## src/rtl/clkmon_pkg.sv

```systemverilog
// Shared definitions for the clock monitor: FSM state encoding and default widths.
package clkmon_pkg;

    // Counter width shared with the clock divider that usually feeds this monitor.
    localparam int CNT_W_DEF       = 25;
    localparam int SYNC_STAGES_DEF = 2;

    typedef enum logic [1:0] {
        ST_IDLE = 2'd0,
        ST_ARM  = 2'd1,
        ST_HIGH = 2'd2,
        ST_LOW  = 2'd3
    } state_e;

endpackage

```

## src/rtl/clkmon_sync_edge.sv

```systemverilog
// Multi-flop synchronizer for an asynchronous level, followed by a history flop
// used to derive single-cycle rise/fall strobes in the clk_i domain.
module clkmon_sync_edge #(
    parameter int SYNC_STAGES = 2
) (
    input  logic clk_i,
    input  logic rst_ni,
    input  logic d_i,
    output logic s_o,
    output logic rise_o,
    output logic fall_o
);

    logic [SYNC_STAGES-1:0] sync_q;
    logic                   hist_q;

    // Shift the asynchronous input through the synchronizer chain and keep one cycle of history.
    always_ff @(posedge clk_i or negedge rst_ni) begin
        if (!rst_ni) begin
            sync_q <= '0;
            hist_q <= 1'b0;
        end else begin
            // NOTE: non-blocking assignments let every stage sample the previous stage's old value, which is what makes this a chain rather than a wire.
            sync_q <= {sync_q[SYNC_STAGES-2:0], d_i};
            hist_q <= sync_q[SYNC_STAGES-1];
        end
    end

    assign s_o    = sync_q[SYNC_STAGES-1];
    assign rise_o =  s_o & ~hist_q;
    assign fall_o = ~s_o &  hist_q;

endmodule

```

## src/rtl/clkmon.sv

```systemverilog
// Pulse-width / period meter for a slow asynchronous square wave. Reports high time,
// low time and period in clk_i cycles, a duty-symmetry flag, and a sticky stall flag.
module clkmon
    import clkmon_pkg::*;
#(
    parameter int               CNT_W       = CNT_W_DEF,
    parameter int               SYNC_STAGES = SYNC_STAGES_DEF,
    parameter logic [CNT_W-1:0] TIMEOUT     = '1
) (
    input  logic             clk_i,
    input  logic             rst_ni,
    input  logic             en_i,
    input  logic             sig_i,
    output logic [CNT_W-1:0] high_o,
    output logic [CNT_W-1:0] low_o,
    output logic [CNT_W:0]   period_o,
    output logic             valid_o,
    output logic             sym_o,
    output logic             timeout_o
);

    state_e            state;
    logic [CNT_W-1:0]  hcnt;
    logic [CNT_W-1:0]  lcnt;
    logic [CNT_W-1:0]  hcnt_inc;
    logic [CNT_W-1:0]  lcnt_inc;
    logic [CNT_W:0]    period_next;
    logic signed [CNT_W:0] diff;
    logic              sym_next;
    logic              rise;
    logic              fall;
    // The synchronized level is exposed by the synchronizer but the FSM only needs the edges.
    logic              s_unused;

    clkmon_sync_edge #(
        .SYNC_STAGES(SYNC_STAGES)
    ) u_sync (
        .clk_i (clk_i),
        .rst_ni(rst_ni),
        .d_i   (sig_i),
        .s_o   (s_unused),
        .rise_o(rise),
        .fall_o(fall)
    );

    // Saturating increments, period sum and symmetry test for the period being closed.
    always_comb begin
        // NOTE: every output of this block gets a value on every path, so no latch can be inferred.
        hcnt_inc    = (&hcnt) ? hcnt : hcnt + CNT_W'(1);
        lcnt_inc    = (&lcnt) ? lcnt : lcnt + CNT_W'(1);
        period_next = {1'b0, hcnt} + {1'b0, lcnt};
        diff        = $signed({1'b0, hcnt}) - $signed({1'b0, lcnt});
        sym_next    = (diff == '0) || (diff == (CNT_W+1)'(1)) || (diff == '1);
    end

    // Measurement FSM: arm on a rise, count high then low, publish on the closing rise.
    always_ff @(posedge clk_i or negedge rst_ni) begin
        if (!rst_ni) begin
            state     <= ST_IDLE;
            hcnt      <= '0;
            lcnt      <= '0;
            high_o    <= '0;
            low_o     <= '0;
            period_o  <= '0;
            valid_o   <= 1'b0;
            sym_o     <= 1'b0;
            timeout_o <= 1'b0;
        end else if (!en_i) begin
            // Results stay readable while disabled; only live state is cleared.
            state     <= ST_IDLE;
            hcnt      <= '0;
            lcnt      <= '0;
            valid_o   <= 1'b0;
            timeout_o <= 1'b0;
        end else begin
            valid_o <= 1'b0;
            case (state)
                ST_IDLE: begin
                    state <= ST_ARM;
                end
                ST_ARM: begin
                    // Whatever phase was in progress at arming is never reported.
                    if (rise) begin
                        hcnt  <= CNT_W'(1);
                        lcnt  <= '0;
                        state <= ST_HIGH;
                    end
                end
                ST_HIGH: begin
                    // A stall check takes priority over an edge arriving the same cycle.
                    if (hcnt == TIMEOUT) begin
                        timeout_o <= 1'b1;
                        hcnt      <= '0;
                        lcnt      <= '0;
                        state     <= ST_ARM;
                    end else if (fall) begin
                        lcnt  <= CNT_W'(1);
                        state <= ST_LOW;
                    end else begin
                        hcnt <= hcnt_inc;
                    end
                end
                ST_LOW: begin
                    if (lcnt == TIMEOUT) begin
                        timeout_o <= 1'b1;
                        hcnt      <= '0;
                        lcnt      <= '0;
                        state     <= ST_ARM;
                    end else if (rise) begin
                        high_o    <= hcnt;
                        low_o     <= lcnt;
                        period_o  <= period_next;
                        sym_o     <= sym_next;
                        valid_o   <= 1'b1;
                        timeout_o <= 1'b0;
                        hcnt      <= CNT_W'(1);
                        lcnt      <= '0;
                        state     <= ST_HIGH;
                    end else begin
                        lcnt <= lcnt_inc;
                    end
                end
                default: begin
                    state <= ST_IDLE;
                end
            endcase
        end
    end

endmodule

```

## config.mk

```make
export PLATFORM = ihp-sg13g2
export DESIGN_NAME = clkmon
export DESIGN_NICKNAME = d
export VERILOG_FILES = /design/src/rtl/clkmon_pkg.sv /design/src/rtl/clkmon_sync_edge.sv /design/src/rtl/clkmon.sv
export SDC_FILE = /design/constraint.sdc
export NUM_CORES = 1
export LEC_CHECK = 0
export BUFFER_PORTS_ARGS = -buffer_cell sg13g2_buf_1
export CORE_UTILIZATION = 39
export CTS_BUF_LIST = sg13g2_buf_4 sg13g2_buf_8
export CTS_CLUSTER_DIAMETER = 40
export DETAILED_ROUTE_END_ITERATION = 10
export GPL_TIMING_DRIVEN = 1
export PLACE_DENSITY = 0.65
export REMOVE_ABC_BUFFERS = 1
export SLEW_MARGIN = 0
export SYNTH_ARGS = -nofsm -noshare
export SYNTH_HDL_FRONTEND = slang
export SYNTH_SLANG_ARGS = --single-unit
```

## constraint.sdc

```tcl
create_clock -name clk_i -period 2.4 [get_ports clk_i]
set_clock_uncertainty 0.1 [all_clocks]
set_input_delay 0 -clock clk_i [delete_from_list [all_inputs] [get_ports clk_i]]
set_output_delay 0 -clock clk_i [all_outputs]
set_load 0.02 [all_outputs]
```

==> metrics.txt, run 1 <==
Critical Path AT 2.60 ns; Critical Path Source lcnt[0]$_DFFE_PN0P_; max-fanout violation count 1; Seq/Total Area, Yosys 38.9%; largest family of logic cells by synthesized area simple AND/OR/NAND/NOR gates; vias in the first global route 9,458; Peak VDD IR 5.55 mV; Hold WC Path Type in -> reg; Total Routing Usage GR 8.65%; CTS tree built; count of pins over their slew limit 0; H-tree depth 5; YS warnings 1; Avg Cell Area, Syn 13.8 um^2; Synth Instances 1,222; clk buf depth 3; most frequent cells in the layout buf_1 (315), o21ai_1 (190), nand2_1 (171); number of tapcells 0; GP Congestion 0.477; violations in the final reports fanout limit, setup timing; Placed Instance Area 18,200 um^2; initial DRC count 506; CTS Buf Count 49; Initial Utilization 39.9%; synth-to-layout area growth 18.4%; port bufs 82; Antenna Nets Post-Route 0; XOR/XNOR share of the synthesized area 5.07%; IO Count 83; initial antenna violation count 0; status complete, but fails checks; Crit path required time 2.48 ns; cell row count 54; hold_sp sig_i; Fin. Hold Viols 0; routed wire length 38,700 um; DR vias 9,658; startpoint type of the worst setup path register; Power, Total 5570 uW; worst-margin pin slew 0.341 ns; Final #Nets 1,528; mux cell area share after synthesis 2.15%; Final Critical Period 2.53 ns; CP Cell Sequence nor2b_2 -> nand2b_1 -> a221oi_1 -> buf_1 -> o21ai_1 -> buf_2 -> nand4_1 -> and3_2 -> xnor2_1 -> nor4_2 -> nand4_1 -> buf_2 -> nor4_2 -> a221oi_1 -> a21oi_1; Post-Layout Cell Count 1,528; cell at the slowest stage of the critical path xnor2_1; Sinks on Clock Net 134; setup ws final -0.125 ns; CP Capture Type register; area share of and/or/nand/nor cells after synthesis 25.4%; First-pass DRT Iterations 5; Fillers 2,606; ANT cells 0; cell family with most CP delay simple AND/OR/NAND/NOR gates; final period utilization 105%; crit-path max cell delay 0.19 ns; final-report setup violation count 2; Chip Height 243 um; Setup CP Type reg -> reg; DP HPWL 30,300 um; Reg2Reg Setup Slack -0.13 ns; core footprint 42,300 um^2; Die Span X 243 um; first-pass GRT wire length 60,800 um; FF-to-FF Start lcnt[0]$_DFFE_PN0P_; synthesized area 16,900 um^2; Synth cell types 38; leading cell type in the layout, fill and taps excluded buf_1; Leakage 1.49 uW; die area 59,100 um^2; clock latency on the worst-skew pair 0.31 ns; grt total ovfl 0; Metal2 wire length 19,000 um; RSZ-0062 raised after global routing yes; max_cap viols 0; Layout Utilization 47.2%; total power per unit cell area 279 nW/um^2; Finished Cell Area 20,000 um^2; share of post-route cells with drive strength above 1 9.62%; drt drc 0; Worst Path Max Fanout 4; worst path bufs/invs 3; Vias/cell 6.32; post-synthesis compound-gate area fraction 19.0%; clock tree root buffer cell buf_8; largest net degree at the start of global routing 17; Metal3 wire len 17,600 um; slew margin rel. 86.4%; Avg WL per Cell 25.3 um; cell count after placement 1,437; Metal4 wire length 2100 um; fmax 0.396 GHz; clk slew on worst S/H paths 0.03 ns; register bit count reported by yosys 134
-- power by group --
| part | internal, uW | switching [uW] | total, uW |
|---|---|---|---|
| clock | 1500 | 762 | 2260 |
| combinational | 82.4 | 155 | 237 |
| sequential | 3050 | 11.5 | 3070 |
| total | 4640 | 928 | 5570 |
-- layer usage --
| layer | up-vias | track usage [%] | part of all wire, % |
|---|---|---|---|
| Metal5 | - | 0 | 0.16 |
| Metal4 | 13 | 0.399 | 5.4 |
| Metal3 | 362 | 14.2 | 45 |
| Metal2 | 4392 | 20.6 | 49 |
| Metal1 | 4891 | - | - |
-- sequential cells by signal (all words and copies together) (netlist names), 2 cells and up --
| signal | cells |
|---|---|
| u_sync.sync_q | 2 |
| lcnt | 25 |
| period_o | 26 |
| high_o | 25 |
| low_o | 25 |
| hcnt | 25 |
| state | 2 |
-- worst reg2reg max path: cells and delay by family (launching register included) --
kind / cells / stage delay, ns
AOI/OAI and AO/OA: 4 / 0.46
xor gates and xnor gates: 1 / 0.19
and+or+nand+nor: 7 / 1.10
buffers and inverters: 3 / 0.37
DFF: 1 / 0.18
-- logic make-up after synthesis --
group / count (synthesis)
buf+inv: 190
xor+xnor: 59
mux: 20
simple gates: 492
flops: 134
compound gates: 327
-- through the flow --
stage	TNS, ns	hold WS (ns)	setup WS (ns)
after floorplan	-224.31	-0.0678	-3.56
after global placement	-0.141	-0.0153	-0.141
after detailed placement	-0.530	-0.0157	-0.245
after CTS	-0.0255	0.0226	-0.0255
after global routing	-1.46	0.0201	-0.308
final	-0.181	0.0419	-0.125
-- path summary, 6_finish.rpt --
check	end	cells after the start
setup / recovery	sym_o$_DFFE_PN0P_	15
hold / removal	u_sync.sync_q[0]$_DFF_PN0_	2
setup reg to reg	sym_o$_DFFE_PN0P_	15
hold reg to reg	u_sync.sync_q[1]$_DFF_PN0_	0
max in group asynchronous	lcnt[22]$_DFFE_PN0P_	5
min in group asynchronous	period_o[14]$_DFFE_PN0P_	2
-- repair_timing --
item | in CTS | in global routing
hold endpoints to repair | 7 | 0
hold buffers | 3 | 0
endpoints found under the setup margin | 14 | 89
pin swaps | 21 | 37
gates resized for setup | 10 | 53
setup buffers | 19 | 16
-- cell usage after synthesis --
| library cell | n | area share [%] |
|---|---|---|
| o21ai_1 | 190 | 10 |
| nand2_1 | 171 | 7.4 |
| dfrbpq_1 | 134 | 39 |
| nor2_1 | 79 | 3.4 |
| inv_1 | 68 | 2.2 |
| buf_1 | 67 | 2.9 |
| a21oi_1 | 64 | 3.4 |
| nand3_1 | 45 | 2.4 |
| xnor2_1 | 34 | 2.9 |
| a22oi_1 | 32 | 2.1 |
| buf_2 | 31 | 1.7 |
| nor3_1 | 31 | 1.7 |
| nand2b_1 | 27 | 1.5 |
| xor2_1 | 25 | 2.2 |
| nand4_1 | 24 | 1.5 |
| a221oi_1 | 22 | 1.9 |
| and2_1 | 22 | 1.2 |
| mux2_1 | 20 | 2.2 |
| nor2b_1 | 20 | 1.1 |
| a21o_1 | 19 | 1.4 |
| or2_1 | 15 | 0.81 |
| buf_4 | 14 | 1.2 |
| nor4_1 | 14 | 0.90 |
| and3_1 | 13 | 0.98 |
| buf_8 | 8 | 1.1 |
| or4_1 | 6 | 0.52 |
| and4_1 | 5 | 0.43 |
| or3_1 | 5 | 0.38 |
| nor3_2 | 3 | 0.29 |
| nor4_2 | 3 | 0.39 |
| nand2_2 | 2 | 0.13 |
| nand2b_2 | 2 | 0.17 |
| nor2b_2 | 2 | 0.15 |
| and3_2 | 1 | 0.075 |
| buf_16 | 1 | 0.27 |
| inv_4 | 1 | 0.065 |
| nand3b_1 | 1 | 0.075 |
| nor2_2 | 1 | 0.065 |
-- layout make-up --
cell class	count	area, um^2	share of cell area, %
Clock buffer	49	1160	5.79
Clock inverter	6	32.7	0.163
Inverter	69	383	1.92
Multi-Input combinational cell	898	8870	44.4
Sequential cell	134	6580	32.9
Timing Repair Buffer	372	2960	14.8
No activity file was read; power rests on OpenSTA's default activity.
==> run 2, diff against run 1 <==
GPL_TIMING_DRIVEN = 0   (was 1)
==> run 2 against run 1 <==
  * The run still ends with fanout limit, setup timing unresolved
  * Clock power about the same
  * Combinational power grew 8%
  * Final area increased by 3.1%
  * Sequential power is essentially flat
==> metrics.txt, run 2 (synthesis results as in run 1) <==
status complete, but fails checks; total power per unit cell area 272 nW/um^2; Leakage 1.49 uW; die area 59,100 um^2; cell row count 54; Die Span X 243 um; Power, Total 5590 uW; slew margin rel. 88.0%; fmax 0.390 GHz; port bufs 82; leading cell type in the layout, fill and taps excluded buf_1; hold_sp sig_i; CTS Buf Count 49; Reg2Reg Setup Slack -0.16 ns; Fin. Hold Viols 0; Setup CP Type reg -> reg; startpoint type of the worst setup path register; Critical Path Source hcnt[0]$_DFFE_PN0P_; CP dominant cell by count buf_1; routed wire length 41,300 um; Worst Path Max Fanout 4; GP Congestion 0.479; initial DRC count 602; Crit path required time 2.48 ns; Fin Setup TNS -0.340 ns; synth-to-layout area growth 22.1%; clock tree root buffer cell buf_8; Initial Utilization 39.9%; max-fanout violation count 1; IO Count 83; Critical Path AT 2.64 ns; most frequent cells in the layout buf_1 (301), o21ai_1 (190), nand2_1 (169); cell at the slowest stage of the critical path or4_1; ANT cells 0; drt drc 0; Total Routing Usage GR 9.05%; initial antenna violation count 0; Vias/cell 6.46; clk buf depth 3; max reg flops 26; Antenna Nets Post-Route 0; Hold WC Path Type in -> reg; RSZ-0062 raised after global routing yes; Fillers 2,477; vias in the first global route 9,430; max_cap viols 0; first-pass GRT wire length 62,400 um; count of pins over their slew limit 0; Chip Height 243 um; H-tree depth 5; CP Capture Type register; Multi-input gate area 8940 um^2; clk slew on worst S/H paths 0.03 ns; setup ws final -0.162 ns; DR vias 9,911; core footprint 42,300 um^2; crit-path max cell delay 0.26 ns; share of post-route cells with drive strength above 1 13.6%; worst-margin pin slew 0.301 ns; Finished Cell Area 20,600 um^2; Peak VDD IR 4.73 mV; First-pass DRT Iterations 4; DP HPWL 29,900 um; FF-to-FF Start hcnt[0]$_DFFE_PN0P_; register area 6610 um^2; Final Critical Period 2.56 ns; CTS tree built; Biggest register period_o; Sinks on Clock Net 134; largest net degree at the start of global routing 17; violations in the final reports fanout limit, setup timing; final-report setup violation count 6; Final #Nets 1,535; final period utilization 107%; clock latency on the worst-skew pair 0.31 ns; Post-Place Setup Slack -0.849 ns; number of tapcells 0; Avg WL per Cell 26.9 um; grt total ovfl 0; Placed Instance Area 17,300 um^2; CP Cell Sequence buf_8 -> nor2b_2 -> buf_1 -> buf_2 -> a221oi_1 -> o21ai_1 -> a21oi_2 -> or2_1 -> a221oi_1 -> nor4_2 -> buf_1 -> buf_1 -> or4_1 -> or4_1 -> nor4_2 -> a22oi_1 -> a21oi_1
run 2: changes by cell type in the layout (fill, tap and decap cells not counted), moves of 3 or more:
cell / delta
buf_8: +26
dfrbpq_1: -17
dfrbpq_2: +17
buf_1: -14
buf_2: -6
inv_1: -6
nor3_1: -5
nor3_2: +5
inv_2: +4
and4_1: -3
and4_2: +3
nor2_1: -3
nor2_2: +3
run 2: worst max-delay path: cells and delay by family, from the launching register on:
kind	cells	cell delay [ns]
flip-flops	1	0.19
AND/OR/NAND/NOR	6	0.97
buffers and inverters	5	0.43
AO/OA/AOI/OAI	6	0.75
run 2: area by class of cell:
type / count / share of cell area, %
multi-input combinational: 898 / 43.4
sequential: 134 / 32.1
timing repair buffer: 379 / 16.8
clock buffer: 49 / 5.61
inverter: 69 / 1.95
clock inverter: 6 / 0.159
run 2: through the flow:
stage               std cells  util, %  hold slack [ns]
floorplan                1101        -          -0.0678
CTS                      1484     46.9           0.0189
finish                   1535     48.7           0.0445
global route             1535     48.7           0.0284
detailed placement       1330     41.0          -0.0139
global placement         1183     38.4          -0.0143
run 2: metal layers:
metal,track usage (%),routed length (um)
Metal2,21.9,20200
Metal3,14.5,18300
Metal4,0.562,2800
Metal5,0,7
run 2: path summary, 6_finish.rpt:
check | to | cells past startpoint
min in group asynchronous | period_o[17]$_DFFE_PN0P_ | 3
worst max register to register | sym_o$_DFFE_PN0P_ | 17
worst min-delay path | u_sync.sync_q[0]$_DFF_PN0_ | 2
worst min register to register | u_sync.sync_q[1]$_DFF_PN0_ | 0
worst max-delay path | sym_o$_DFFE_PN0P_ | 17
max in group asynchronous | period_o[10]$_DFFE_PN0P_ | 6
run 2: repair_timing:
item	in CTS	in global routing
resized for setup	137	72
setup buffers	106	57
endpoints found under the hold margin	4	0
hold buffers	3	0
pin swaps	55	48
endpoints found under the setup margin	128	95
run 2: power breakdown:
part | total (uW) | switching [uW] | internal [uW]
Combinational | 256 | 162 | 93.9
Sequential | 3070 | 12.3 | 3060
Clock | 2270 | 770 | 1500
Total | 5590 | 944 | 4650
==> run 3, diff against run 2 <==
clock period = 3.07 ns   (was 2.4 ns; I/O delays follow)
==> run 3 against run 2 <==
  * Combinational power down 32%
  * Non-clock buffer count down 131
  * Clock-buffer cell count unchanged
  * Flip-flop and latch count unchanged
  * Critical path type unchanged
  * Die area unchanged
  * Worst setup slack better by 0.34 ns
  * The run ends with fanout limit unresolved
  * Sequential power down 22%
  * Via count down 7.1%
  * Fmax down 11%
  * Critical path depth unchanged
  * Clock power down 22%
==> metrics.txt, run 3 (synthesis results as in run 1) <==
status complete, but fails checks; violations in the final reports fanout limit; Critical Path AT 2.97 ns; clock latency on the worst-skew pair 0.31 ns; max reg flops 26; Setup CP Type reg -> reg; Crit path required time 3.15 ns; slew margin rel. 83.2%; Worst Path Max Fanout 8; Final Critical Period 2.89 ns; final-report setup violation count 0; H-tree depth 5; Layout Utilization 44.3%; Reg2Reg Setup Slack 0.18 ns; most frequent cells in the layout buf_1 (231), o21ai_1 (190), nand2_1 (171); cell row count 54; Finished Cell Area 18,800 um^2; CP Capture Type register; DP HPWL 29,900 um; Total Routing Usage GR 8.55%; Post-Place Setup Slack -0.179 ns; first-pass GRT wire length 59,000 um; DR vias 9,206; Chip Height 243 um; First-pass DRT Iterations 5; ANT cells 0; WHS 0.0423 ns; drt drc 0; Hold WC Path Type in -> reg; Antenna Nets Post-Route 0; max_cap viols 0; Power, Total 4330 uW; setup ws final 0.183 ns; share of post-route cells with drive strength above 1 6.27%; Placed Instance Area 17,300 um^2; count of pins over their slew limit 0; synth-to-layout area growth 11.2%; GP Congestion 0.479; Peak VDD IR 3.70 mV; vias in the first global route 8,969; total power per unit cell area 231 nW/um^2; Final #Nets 1,404; Die Span X 243 um; crit-path max cell delay 0.26 ns; final period utilization 94.1%; grt total ovfl 0; worst-margin pin slew 0.422 ns; CTS Buf Count 49; Avg WL per Cell 27.2 um; Sinks on Clock Net 134; largest net degree at the start of global routing 17; CP Cell Sequence buf_1 -> buf_2 -> xor2_1 -> buf_1 -> nor3_2 -> and3_1 -> nand4_1 -> buf_2 -> nand4_1 -> and3_2 -> a221oi_1 -> or2_2 -> mux2_1 -> o21ai_1 -> nor4_2 -> a22oi_1 -> a21oi_1; Biggest register period_o; startpoint type of the worst setup path register; initial DRC count 517; die area 59,100 um^2; clk buf depth 3; fmax 0.346 GHz; leading cell type in the layout, fill and taps excluded buf_1; Vias/cell 6.56; port bufs 82; cell at the slowest stage of the critical path a221oi_1; IO Count 83; Initial Utilization 39.9%; Leakage 1.56 uW; clock tree root buffer cell buf_8; core footprint 42,300 um^2; initial antenna violation count 0; routed wire length 38,200 um; CTS tree built; max-fanout violation count 1; clk slew on worst S/H paths 0.03 ns; number of tapcells 0; Fin. Hold Viols 0
-- run 3: where the power goes --
part	switching (uW)	internal (uW)
sequential	8.65	2390
combinational	119	54.0
clock	591	1170
-- run 3: area by class of cell --
cell class / count / area, um^2
sequential: 134 / 6560
fill: 2611 / 23600
timing repair buffer: 248 / 1850
inverter: 69 / 383
clock inverter: 6 / 32.7
multi-input combinational: 898 / 8780
clock buffer: 49 / 1160
-- run 3: metal layers --
| metal | vias up | routed length (um) | track usage (%) |
|---|---|---|---|
| Metal5 | - | 121 | 0 |
| Metal4 | 10 | 1880 | 0.266 |
| Metal3 | 326 | 17600 | 14.2 |
| Metal2 | 4219 | 18700 | 20.3 |
| Metal1 | 4651 | - | - |
-- run 3: through the flow --
stage	instances	setup TNS, ns
final	1404	0
after floorplan	1101	-172.05
after global routing	1404	-0.00426
after global placement	1183	-413.02
after CTS	1388	0
after detailed placement	1330	-0.644
-- run 3: worst max-delay path: cells and delay by family (launching register included) --
kind / cells / cell delay (ns)
AO/OA/AOI/OAI: 4 / 0.57
XOR/XNOR: 1 / 0.18
buffers and inverters: 4 / 0.63
flip-flops: 1 / 0.16
multiplexers: 1 / 0.17
AND/OR/NAND/NOR: 7 / 0.94
-- run 3: worst paths after layout --
kind | to | depth (start not counted) | startpoint
max reg2reg | sym_o$_DFFE_PN0P_ | 17 | lcnt[13]$_DFFE_PN0P_
max | sym_o$_DFFE_PN0P_ | 17 | lcnt[13]$_DFFE_PN0P_
min | u_sync.sync_q[0]$_DFF_PN0_ | 2 | sig_i
min in group asynchronous | period_o[17]$_DFFE_PN0P_ | 3 | rst_ni
min reg2reg | u_sync.sync_q[1]$_DFF_PN0_ | 0 | u_sync.sync_q[0]$_DFF_PN0_
max in group asynchronous | period_o[10]$_DFFE_PN0P_ | 6 | rst_ni
-- run 3: what timing repair did --
item                       CTS  global route
hold buffers                 3             0
pin swaps                    1            10
hold endpoints to repair     4             0
setup buffers                0            16
setup endpoints to repair   10            32
resized for setup            1            19
